<file path="config.mk">
export PLATFORM = ihp-sg13g2
export DESIGN_NAME = score_keeper
export DESIGN_NICKNAME = d
export VERILOG_FILES = /design/src/rtl/score_keeper.sv
export SDC_FILE = /design/constraint.sdc
export NUM_CORES = 1
export LEC_CHECK = 0
export BUFFER_PORTS_ARGS = -buffer_cell sg13g2_buf_2
export CAP_MARGIN = 40
export CELL_PAD_IN_SITES_DETAIL_PLACEMENT = 2
export CELL_PAD_IN_SITES_GLOBAL_PLACEMENT = 2
export CORE_MARGIN = 30
export CORE_UTILIZATION = 32
export CTS_CLUSTER_SIZE = 6
export DETAILED_ROUTE_END_ITERATION = 12
export PLACE_DENSITY_LB_ADDON = 0.25
export SLEW_MARGIN = 20
export SYNTH_ARGS = -nofsm -noshare
export SYNTH_HDL_FRONTEND = slang
export SYNTH_SLANG_ARGS = --single-unit
</file>
<file path="constraint.sdc">
create_clock -name clk -period 1 [get_ports clk]
set_input_delay 0.15 -clock clk [delete_from_list [all_inputs] [get_ports clk]]
set_output_delay 0.15 -clock clk [all_outputs]
set_load 0.02 [all_outputs]
</file>
<file path="src/rtl/score_keeper.sv">
// score_keeper: two-digit BCD score with combo multiplier and saturation; idle/play/done sequencing for the score display
module score_keeper #(
  parameter int unsigned PERFECT_PTS  = 2,
  parameter int unsigned GOOD_PTS     = 1,
  parameter int unsigned COMBO_THRESH = 4
) (
  input  logic       clk,
  input  logic       reset,
  input  logic       start,
  input  logic       songDone,
  input  logic       hitPerfect,
  input  logic       hitGood,
  input  logic       miss,
  output logic [8:0] score,
  output logic [3:0] combo,
  output logic       multActive,
  output logic       gameOver
);
  typedef enum logic [1:0] {IDLE, PLAY, DONE} state_t;
  state_t     state_q, state_d;
  logic [8:0] score_q, score_d;
  logic [3:0] combo_q, combo_d;
  logic       mult_q, mult_d;
  logic       go_q, go_d;
  logic [3:0] base, pts;
  logic [4:0] ones_sum, ones_n, tens_n;
  logic       carry, sat;
  always_comb begin
    base     = hitPerfect ? 4'(PERFECT_PTS) : 4'(GOOD_PTS);
    pts      = mult_q ? {base[2:0], 1'b0} : base;
    ones_sum = {1'b0, score_q[3:0]} + {1'b0, pts};
    carry    = ones_sum > 5'd9;
    ones_n   = carry ? ones_sum - 5'd10 : ones_sum;
    tens_n   = {1'b0, score_q[7:4]} + {4'b0, carry};
    sat      = tens_n > 5'd9;
    state_d  = state_q;
    score_d  = score_q;
    combo_d  = combo_q;
    if (start) begin
      state_d = PLAY;
      score_d = '0;
      combo_d = '0;
    end else if (state_q == PLAY) begin
      if (hitPerfect || hitGood) begin
        combo_d = (combo_q == 4'hf) ? combo_q : combo_q + 4'd1;
        score_d = score_q[8] ? score_q : sat ? 9'h199 : {1'b0, tens_n[3:0], ones_n[3:0]};
      end else if (miss) begin
        combo_d = '0;
      end
      if (songDone) state_d = DONE;
    end
    mult_d = combo_d >= 4'(COMBO_THRESH);
    go_d   = state_d == DONE;
  end
  always_ff @(posedge clk or posedge reset) begin
    if (reset) begin
      state_q <= IDLE;
      score_q <= '0;
      combo_q <= '0;
      mult_q  <= 1'b0;
      go_q    <= 1'b0;
    end else begin
      state_q <= state_d;
      score_q <= score_d;
      combo_q <= combo_d;
      mult_q  <= mult_d;
      go_q    <= go_d;
    end
  end
  assign score      = score_q;
  assign combo      = combo_q;
  assign multActive = mult_q;
  assign gameOver   = go_q;
endmodule

</file>
* Word-level counts from Yosys, hierarchy flattened
Cells that the tools add are included.
** Operators by class
- $add $sub $neg :: 4
- Reductions and logical operators :: 5
- Eq/ne operators :: 4
- Mux-type cells :: 16
- Magnitude comparators :: 3
** Operators by type and width (count)
- $mux W9 :: 5
- $mux W4 :: 6
- $gt A5 B4 Y1 const B :: 2
- $mux W2 :: 4
- $add A4 B1 Y5 :: 1
- $add A4 B3 Y5 :: 1
- $add A4 B1 Y4 const B :: 1
- $eq A4 B4 Y1 const B :: 1
- $ge A4 B3 Y1 const B :: 1
- $reduce_bool A2 Y1 :: 2
- $sub A4 B4 Y4 const B :: 1
- $mux W3 :: 1
- $reduce_and A3 Y1 :: 1
- $eq A2 B1 Y1 const B :: 1
- $eq A2 B2 Y1 const B :: 1
- $ne A2 B2 Y1 const B :: 1
- $reduce_and A2 Y1 :: 1
- $logic_or A1 B1 Y1 :: 1
** Word-level totals
- Word-level logic and storage cells :: 38
- Register bits :: 17
- Output and inout bits :: 15
- Bits of input ports :: 7

* Longest topological paths before layout
Gate-level depths: netlist of the first run.
- Depth after elaboration :: 11
- Gate-level depth with buffers :: 6
- Depth with buffers taken out :: 5

* Least setup slack after synthesis of the first run
Ideal clock, no wire load.
- Path kind :: reg-to-reg
- Start :: reg score_q[2] (netlist: score[2])
- End :: reg score_q[5] (netlist: score[5])
- Arrival :: 958 ps
- Setup time :: 126 ps
- Path slack :: -84 ps
- Stages on the path, launching flop included :: 6
- Cell sequence :: dfrbpq_1 > or4_1 > a21oi_2 > nor3_1 > mux2_1 > a21oi_1
** On the way
- Cells in the longest elaborated chain, start to end :: 9
** RTL lines
- start: declaration :: line 21 : logic [8:0] score_q, score_d;
- start signal: assignment :: line 64 : score_q <= score_d;
- $add A4 B3 Y5 * :: line 31 : ones_sum = {1'b0, score_q[3:0]} + {1'b0, pts};
- $gt A5 B4 Y1 * :: line 32 : carry = ones_sum > 5'd9;
- $add A4 B1 Y5 * :: line 34 : tens_n = {1'b0, score_q[7:4]} + {4'b0, carry};
- $gt A5 B4 Y1 :: line 35 : sat = tens_n > 5'd9;
- $mux W9 * (2 in a row) :: line 46 : score_d = score_q[8] ? score_q : sat ? 9'h199 : {1'b0, tens_n[3:0], ones_n[3:0]};
- $mux W9 * :: line 44 : if (hitPerfect || hitGood) begin
- $mux W9 * :: line 43 : end else if (state_q == PLAY) begin
- $mux W9 * :: line 39 : if (start) begin
Every way passes the cells marked *; elsewhere a longest branch is shown, timed or not. The select of a mux whose other input is x is not followed.
A chain may end at the register's enable or synchronous reset.

* Final worst setup path of the first run
- Start :: reg score_q[2] (netlist: score[2])
- End :: reg score_q[2] (netlist: score[2])
** On the way
- Cells in the longest elaborated chain, start to end :: 9
- Elaborated cells on any way between the ends :: 11
** RTL lines (line)
- $add A4 B3 Y5 * :: 31
- $gt A5 B4 Y1 :: 32
- $add A4 B1 Y5 :: 34
- $gt A5 B4 Y1 :: 35
- $mux W9 * (2 in a row) :: 46
- $mux W9 * :: 44
- $mux W9 * :: 43
- $mux W9 * :: 39
Marked as above.

==> flow_summary.json, run 1 <==
{
  "status": "complete, but fails checks",
  "violations": "negative setup slack",
  "cap_violations": 0,
  "drt-total-wl_um": 5960,
  "h-tree-depth": 2,
  "power_mw": 1.69,
  "yosysSeqAreaShare_pct": 41.7,
  "placed_area_um2": 2450,
  "fp-row-count": 20,
  "yosysWarnings": 1,
  "cts_hold_buffers": 0,
  "coreArea_um2": 5950,
  "clk_latency_ns": 0.19,
  "synthDistinctLibCells": 28,
  "globalRouteOverflowTotal": 0,
  "critPathMaxFanout": 3,
  "worstPathArrival_ns": 1.12,
  "taps": 0,
  "clock-sinks": 17,
  "fin_crit_sh_pct": 105,
  "post-route-util_pct": 46.1,
  "avgSynthCellArea_um2": 14.3,
  "die_y_um": 139,
  "fin_nets": 216,
  "avgViaCountPerCell": 5.96,
  "power.density_nw_per_um2": 615,
  "hp-class": "in2reg",
  "whs_ns": 0.134,
  "die_w_um": 139,
  "hold_violations": 0,
  "fin_area_um2": 2750,
  "dp_worst_setup_slack_ns": -0.140,
  "drive_gt1_share_pct": 31.9,
  "setup_viol": 6,
  "critPathLaunchType": "register",
  "grt_pass1_wl_um": 9220,
  "drtIter0Drc": 66,
  "grt_max_degree": 9,
  "path_class": "reg2reg",
  "drv_fanout": 0,
  "synth_cells": 140,
  "drc": 0,
  "cts_tree": "built",
  "final_cells": 210,
  "power.leakage_nw": 207,
  "synth_fp_nets": 147,
  "setup-tns-final_ns": -0.124,
  "wl_per_cell_um": 28.4,
  "dp_hpwl_um": 4490,
  "rsz0062_at_grt": "true",
  "synth_area_um2": 2000,
  "end_kind": "register",
  "required_ns": 1.07,
  "dieArea_um2": 19300,
  "track_usage_pct": 4.29,
  "finalCriticalPeriod_ns": 1.05,
  "maxSlewViolCount": 0,
  "fmax_ghz": 0.953,
  "cts_buffer_depth": 2,
  "ys_ff_latch": 17,
  "drtPass1Iterations": 4,
  "clock-root-buffer": "buf_4",
  "ant_nets": 0,
  "numPortBuffers": 21,
  "grt_pass1_vias": 1365,
  "antenna_cells": 0,
  "io_pins": 22,
  "clk_pin_slew_worst_paths_ns": 0.04,
  "ir_worst_vdd_v": 0.00864,
  "area_growth_pct": 37.3,
  "floorplan.initialDensity_pct": 33.6,
  "antenna_found_initial": 0,
  "dp.cells": 192,
  "slew_headroom_pct": 92.3,
  "clock_skew_ns": 0.00357,
  "cts_buffers": 5,
  "fin_ws_ns": -0.0496,
  "gp_congestion": 0.483,
  "routed-via-count": 1251,
  "worstMarginPinSlew_ns": 0.192
}
[report_power, final]
group | total [mW] | switching (mW) | internal [mW]
Clock | 0.380 | 0.187 | 0.193
Combinational | 0.324 | 0.179 | 0.145
Sequential | 0.985 | 0.0242 | 0.961
[worst paths after layout]
path,endpoint,cells past startpoint,from,slack (ns)
min,score[8]$_DFFE_PP0P_,2,start,0.13
min reg2reg,score[5]$_DFFE_PP0P_,2,score[5]$_DFFE_PP0P_,0.35
min in group asynchronous,score[3]$_DFFE_PP0P_,2,reset,0.26
max,score[2]$_DFFE_PP0P_,6,score[2]$_DFFE_PP0P_,-0.05
max reg2reg,score[2]$_DFFE_PP0P_,6,score[2]$_DFFE_PP0P_,-0.05
max in group asynchronous,score[0]$_DFFE_PP0P_,3,reset,0.48
[kinds of logic (layout without fill, tap and decap cells)]
kind of cell / count (synthesis) / in the layout / synth area share, %
multiplexers: 2 / 2 / 1.81
buffers and inverters: 18 / 88 / 5.81
AO/OA/AOI/OAI: 36 / 36 / 18.1
AND/OR/NAND/NOR: 67 / 67 / 32.7
flip-flops: 17 / 17 / 41.7
[synth_stat cells]
| master | instances | area [um2] |
|---|---|---|
| a21o_1 | 4 | 50.8 |
| a21oi_1 | 18 | 163 |
| a21oi_2 | 2 | 29.0 |
| a221oi_1 | 1 | 14.5 |
| a22oi_1 | 2 | 21.7 |
| and2_1 | 3 | 27.2 |
| and3_1 | 2 | 25.4 |
| buf_1 | 1 | 7.26 |
| buf_2 | 4 | 36.3 |
| dfrbpq_1 | 17 | 833 |
| inv_1 | 12 | 65.3 |
| inv_2 | 1 | 7.26 |
| mux2_1 | 2 | 36.3 |
| nand2_1 | 8 | 58.1 |
| nand2b_1 | 4 | 36.3 |
| nand3_1 | 10 | 90.7 |
| nand3b_1 | 2 | 25.4 |
| nand4_1 | 3 | 32.7 |
| nor2_1 | 10 | 72.6 |
| nor2b_1 | 5 | 45.4 |
| nor2b_2 | 2 | 25.4 |
| nor3_1 | 6 | 54.4 |
| nor4_1 | 4 | 43.5 |
| nor4_2 | 2 | 43.5 |
| o21ai_1 | 9 | 81.6 |
| or2_1 | 2 | 18.1 |
| or3_1 | 2 | 25.4 |
| or4_1 | 2 | 29.0 |
[worst max-delay path, stage by stage, from the launching register on]
cell,delay [ns]
dfrbpq_2,0.19
or4_1,0.21
a21oi_2,0.11
nor4_2,0.07
buf_2,0.10
or4_1,0.17
o21ai_1,0.08
[flip-flops by register name (all words and copies together), names as in the netlist]
name,cells
combo,4
state_q,2
gameOver,1
multActive,1
score,9
[cells in the final DEF (no fill, tap or decap), types with 3 or more instances in the layout]
cell type,instances
a21o_1,4
a21oi_1,15
a21oi_2,5
buf_1,34
buf_2,29
buf_4,7
dfrbpq_1,11
dfrbpq_2,6
inv_1,15
nand2_1,7
nand2b_1,3
nand3_1,10
nand4_1,3
nor2_1,8
nor2b_1,4
nor2b_2,3
nor3_1,3
nor3_2,3
nor4_2,6
o21ai_1,9
[what timing repair did]
action | in CTS | in global routing
pin swaps | 11 | 16
cloned | 0 | 0
resized for setup | 7 | 18
endpoints found under the setup margin | 8 | 10
setup buffers | 9 | 5
[per-layer routing]
layer   vias to the layer above  routed length (um)  part of all wire (%)  track usage [%]
Metal5                        -                   0                     0                0
Metal1                      646                   -                     -                -
Metal3                       14                2390                    40             6.20
Metal4                        0                  75                   1.3                0
Metal2                      591                3490                    59             11.6
[cell type report]
| type | instances | area (um2) |
|---|---|---|
| Inverter | 13 | 72.6 |
| Fill cell | 421 | 3210 |
| Sequential cell | 17 | 844 |
| Clock buffer | 5 | 72.6 |
| Multi-Input combinational cell | 105 | 1150 |
| Timing Repair Buffer | 67 | 586 |
| Clock inverter | 3 | 16.3 |
(Power assumes the default switching activity.)
==> run 2: changes to the inputs <==
--- a/config.mk
+++ b/config.mk
@@ -10,7 +10,7 @@
 export CELL_PAD_IN_SITES_DETAIL_PLACEMENT = 2
 export CELL_PAD_IN_SITES_GLOBAL_PLACEMENT = 2
 export CORE_MARGIN = 30
-export CORE_UTILIZATION = 32
+export CORE_UTILIZATION = 38
 export CTS_CLUSTER_SIZE = 6
 export DETAILED_ROUTE_END_ITERATION = 12
 export PLACE_DENSITY_LB_ADDON = 0.25
==> constraint.sdc (replaced) <==
create_clock -name clk -period 1.3 [get_ports clk]
set_input_delay 0.195 -clock clk [delete_from_list [all_inputs] [get_ports clk]]
set_output_delay 0.195 -clock clk [all_outputs]
set_load 0.02 [all_outputs]
==> flow_summary.json, run 2 (synthesized netlist as in run 1, its figures left out) <==
{
  "clk_pin_slew_worst_paths_ns": 0.04,
  "drive_gt1_share_pct": 19.7,
  "clk_latency_ns": 0.19,
  "path_class": "reg2reg",
  "cts_buffer_depth": 2,
  "slew_headroom_pct": 89.1,
  "globalRouteOverflowTotal": 0,
  "power.leakage_nw": 178,
  "fin_ws_ns": 0.117,
  "grt_pass1_vias": 1237,
  "critPathLaunchType": "register",
  "finalCriticalPeriod_ns": 1.18,
  "drc": 0,
  "fin_area_um2": 2340,
  "dp.cells": 170,
  "cp_top_family": "simple AND/OR/NAND/NOR gates",
  "hold_start": "start",
  "cts_buffers": 5,
  "setup-tns-final_ns": 0,
  "status": "finished, final reports clean",
  "grt_pass1_wl_um": 7970,
  "ff2ff_setup_slack_ns": 0.12,
  "io_pins": 22,
  "hold_violations": 0,
  "fp-row-count": 19,
  "setup_viol": 0,
  "whs_endpoint": "gameOver$_DFF_PP0_",
  "drtPass1Iterations": 4,
  "gp_congestion": 0.501,
  "path_cells": "nor2b_2 > nor2b_2 > nand4_1 > a21oi_1 > o21ai_1",
  "drv_fanout": 0,
  "fin_crit_sh_pct": 91.0,
  "path_common_cell": "nor2b_2",
  "maxSlewViolCount": 0,
  "worstPathArrival_ns": 1.25,
  "grt_max_degree": 9,
  "drtIter0Drc": 35,
  "fin_nets": 184,
  "floorplan.initialDensity_pct": 38.7,
  "antenna_found_initial": 0,
  "worstRegToRegCells": 5,
  "die_y_um": 133,
  "cts_setup_buffers": 0,
  "worstMarginPinSlew_ns": 0.272,
  "routed-via-count": 1120,
  "h-tree-depth": 2,
  "required_ns": 1.37,
  "max_stage_delay_ns": 0.23,
  "ir_worst_vdd_v": 0.00729,
  "critPathBufInv": 0,
  "final_common_cell": "buf_2",
  "coreArea_um2": 5170,
  "r2r-end": "multActive$_DFF_PP0_",
  "final_cells": 178,
  "drt-total-wl_um": 5070,
  "rsz0062_at_grt": "false",
  "power.density_nw_per_um2": 525,
  "ant_nets": 0,
  "route.metal4.wl_um": 44,
  "area_growth_pct": 17.1,
  "cts_hold_buffers": 0,
  "whs_ns": 0.176,
  "dp_worst_setup_slack_ns": 0.0969,
  "reg2reg_from": "state_q[0]$_DFF_PP0_",
  "dp_hpwl_um": 4040,
  "numPortBuffers": 21,
  "dieArea_um2": 17600,
  "cap_violations": 0,
  "die_w_um": 133,
  "fmax_ghz": 0.845,
  "avgViaCountPerCell": 6.29,
  "placed_area_um2": 2250,
  "wl_per_cell_um": 28.5,
  "hp-class": "in2reg",
  "hold_depth": 2,
  "clock-sinks": 17,
  "final_cell_mix": "buf_2 (22), a21oi_1 (18), dfrbpq_1 (16)",
  "wl_metal2_um": 2860,
  "clock-root-buffer": "buf_4",
  "crit_path_top_delay_cell": "nand4_1",
  "taps": 0,
  "largest_reg_flops": 9,
  "wl_metal3_um": 2160,
  "cts_tree": "built",
  "track_usage_pct": 4.09,
  "antenna_cells": 0,
  "end_kind": "register",
  "critPathMaxFanout": 8,
  "clock_skew_ns": 0.00411,
  "cts_resized": 0,
  "crit_path_start": "state_q[0]$_DFF_PP0_"
}
==> run 2: cell count changes in the layout (fill, tap and decap cells not counted), moves of 3 or more <==
cell	previous run	this run
a21oi_1	15	18
a21oi_2	5	2
nor3_2	3	0
nor4_1	0	4
buf_1	34	13
dfrbpq_2	6	1
dfrbpq_1	11	16
buf_2	29	22
nor4_2	6	2
nor3_1	3	6
==> run 2: metal layers <==
layer	global-route usage, %	part of all wire, %
Metal3	6.07	43
Metal4	0.0523	0.87
Metal5	0	0
Metal2	10.8	56
==> run 2: worst max-delay path by stage <==
| stage | end | slack, ns | depth (start not counted) |
|---|---|---|---|
| 6_report | multActive$_DFF_PP0_ | 0.12 | 5 |
| 2_1_floorplan | score[5]$_DFFE_PP0P_ | 0.22 | 5 |
| 5_1_grt | score[2]$_DFFE_PP0P_ | 0.04 | 7 |
| 4_1_cts | score[2]$_DFFE_PP0P_ | 0.03 | 6 |
| 3_3_place_gp | score[1]$_DFFE_PP0P_ | 0.12 | 7 |
| 3_5_place_dp | score[1]$_DFFE_PP0P_ | 0.1 | 7 |
==> run 2: per-stage QoR <==
step                      total power, mW  utilization, %
after global routing                 1.28            45.3
final                                1.23            45.3
after CTS                            1.23            45.2
after floorplan                     0.880               -
after detailed placement            0.948            43.5
after global placement              0.939            43.5
==> run 2: power by group <==
group	switching (mW)	internal (mW)	total, mW
Clock	0.139	0.148	0.288
Combinational	0.110	0.0719	0.182
Sequential	0.0219	0.736	0.758
==> run 2: layout make-up <==
type,instances,area (um2)
Fill cell,374,2830
Multi-Input combinational cell,105,1050
Sequential cell,17,835
Timing Repair Buffer,35,294
Clock buffer,5,72.6
Inverter,13,72.6
Clock inverter,3,16.3
==> run 3: changes to the inputs <==
--- a/config.mk
+++ b/config.mk
@@ -9,7 +9,6 @@
 export CAP_MARGIN = 40
 export CELL_PAD_IN_SITES_DETAIL_PLACEMENT = 2
 export CELL_PAD_IN_SITES_GLOBAL_PLACEMENT = 2
-export CORE_MARGIN = 30
 export CORE_UTILIZATION = 38
 export CTS_CLUSTER_SIZE = 6
 export DETAILED_ROUTE_END_ITERATION = 12
==> constraint.sdc (replaced) <==
create_clock -name clk -period 1.3 [get_ports clk]
set_input_delay 0.065 -clock clk [delete_from_list [all_inputs] [get_ports clk]]
set_output_delay 0.065 -clock clk [all_outputs]
set_load 0.02 [all_outputs]
==> flow_summary.json, run 3 (synthesized netlist as in run 1, its figures left out) <==
{
  "h-tree-depth": 2,
  "worstMarginPinSlew_ns": 0.356,
  "required_ns": 1.37,
  "cts_hold_buffers": 0,
  "dieArea_um2": 11600,
  "critPathMaxFanout": 7,
  "critPathLaunchType": "register",
  "cp_top_family": "simple AND/OR/NAND/NOR gates",
  "clk_latency_ns": 0.19,
  "numPortBuffers": 21,
  "fin_nets": 181,
  "antenna_cells": 0,
  "status": "finished, final reports clean",
  "slew_headroom_pct": 85.8,
  "clock_skew_ns": 0.00613,
  "grt_util_metal4_pct": 0,
  "power.leakage_nw": 162,
  "fp-row-count": 18,
  "comb_power_share_pct": 14.8,
  "cts_buffers": 5,
  "taps": 0,
  "clock-root-buffer": "buf_4",
  "clock-sinks": 17,
  "largest_reg_flops": 9,
  "rsz0062_at_grt": "false",
  "floorplan.initialDensity_pct": 40.8,
  "maxSlewViolCount": 0,
  "seqPwrFrac_pct": 62.1,
  "antenna_found_initial": 0,
  "cts_resized": 0,
  "final_common_cell": "buf_2",
  "grt_pass1_wl_um": 7980,
  "grt_use_metal3_pct": 9.47,
  "hold_violations": 0,
  "critPathBufInv": 2,
  "setup-tns-final_ns": 0,
  "p_clk_share_pct": 23.1,
  "wl_per_cell_um": 27.3,
  "drtIter0Drc": 56,
  "power.density_nw_per_um2": 523,
  "end_kind": "register",
  "cap_violations": 0,
  "post-route-util_pct": 47.7,
  "ant_nets": 0,
  "internal_power_mw": 0.958,
  "grt_use_metal2_pct": 16.9,
  "cts_buffer_depth": 2,
  "io_pins": 22,
  "final_cell_mix": "buf_2 (21), a21oi_1 (18), dfrbpq_1 (17)",
  "routed-via-count": 1123,
  "path_cells": "inv_1 > nor4_2 > buf_1 > nand3_1 > o21ai_1 > a21oi_1",
  "drive_gt1_share_pct": 20.0,
  "setup_viol": 0,
  "drt-total-wl_um": 4780,
  "hp-class": "in2reg",
  "drtPass1Iterations": 4,
  "gp_congestion": 0.488,
  "crit_path_top_delay_cell": "nor4_2",
  "top_usage_layer": "Metal2",
  "grt_pass1_vias": 1240,
  "worstPathArrival_ns": 1.25,
  "fin_crit_sh_pct": 90.6,
  "switching_share_pct": 21.7,
  "nFillCells": 348,
  "max_stage_delay_ns": 0.32,
  "avgViaCountPerCell": 6.42,
  "dp_hpwl_um": 3820,
  "die_w_um": 108,
  "drc": 0,
  "p_sw_mw": 0.265,
  "finalCriticalPeriod_ns": 1.18,
  "cts_tree": "built",
  "die_y_um": 108,
  "path_class": "reg2reg",
  "globalRouteOverflowTotal": 0,
  "track_usage_pct": 6.36,
  "coreArea_um2": 4900,
  "ir_worst_vdd_v": 0.00782,
  "area_growth_pct": 17.0,
  "grt_max_degree": 9,
  "clk_pin_slew_worst_paths_ns": 0.04,
  "fmax_ghz": 0.849,
  "drv_fanout": 0,
  "cts_setup_buffers": 0
}
==> run 3: changes by cell type in the layout (fill, tap and decap cells not counted), sizes merged <==
cell	change
buf	-3
==> run 3: area by class of cell <==
cell class                      count  area [um2]  area share (%)
Timing Repair Buffer               32         287            12.3
Clock inverter                      3        16.3           0.698
Sequential cell                    17         833            35.6
Inverter                           13        72.6            3.10
Clock buffer                        5        72.6            3.10
Multi-Input combinational cell    105        1060            45.2
==> run 3: final timing paths <==
path                                        end  cells after the start                  from  slack (ns)
max                        score[0]$_DFFE_PP0P_                      6  state_q[0]$_DFF_PP0_        0.12
min                        score[8]$_DFFE_PP0P_                      2                 start        0.05
max reg2reg                score[0]$_DFFE_PP0P_                      6  state_q[0]$_DFF_PP0_        0.12
min reg2reg                score[8]$_DFFE_PP0P_                      2  score[8]$_DFFE_PP0P_        0.34
max in group asynchronous    combo[3]$_DFF_PP0_                      3                 reset        0.89
min in group asynchronous    gameOver$_DFF_PP0_                      2                 reset        0.10
==> run 3: layer usage <==
metal | up-vias | wire length (um) | share of wire (%)
Metal3 | 6 | 2040 | 43
Metal5 | - | 0 | 0
Metal1 | 577 | - | -
Metal4 | 0 | 33 | 0.69
Metal2 | 540 | 2710 | 57
==> run 3: per-stage QoR <==
stage	instances	area, um2	setup WS [ns]	hold slack (ns)	total power, mW
CTS	175	2330	0.104	0.0482	1.23
global placement	167	2240	0.184	0.237	0.939
detailed placement	167	2240	0.126	0.248	0.948
global route	175	2340	0.00819	0.0575	1.28
floorplan	140	2000	0.216	0.183	0.880
finish	175	2340	0.122	0.0491	1.22
==> run 3: power groups by stage <==
stage / combinational [mW] / sequential (mW) / clock [mW]
floorplan: 0.107 / 0.773 / 0
global placement: 0.174 / 0.765 / 0
detailed placement: 0.181 / 0.768 / 0
CTS: 0.182 / 0.759 / 0.286
global route: 0.202 / 0.762 / 0.315
finish: 0.181 / 0.759 / 0.282
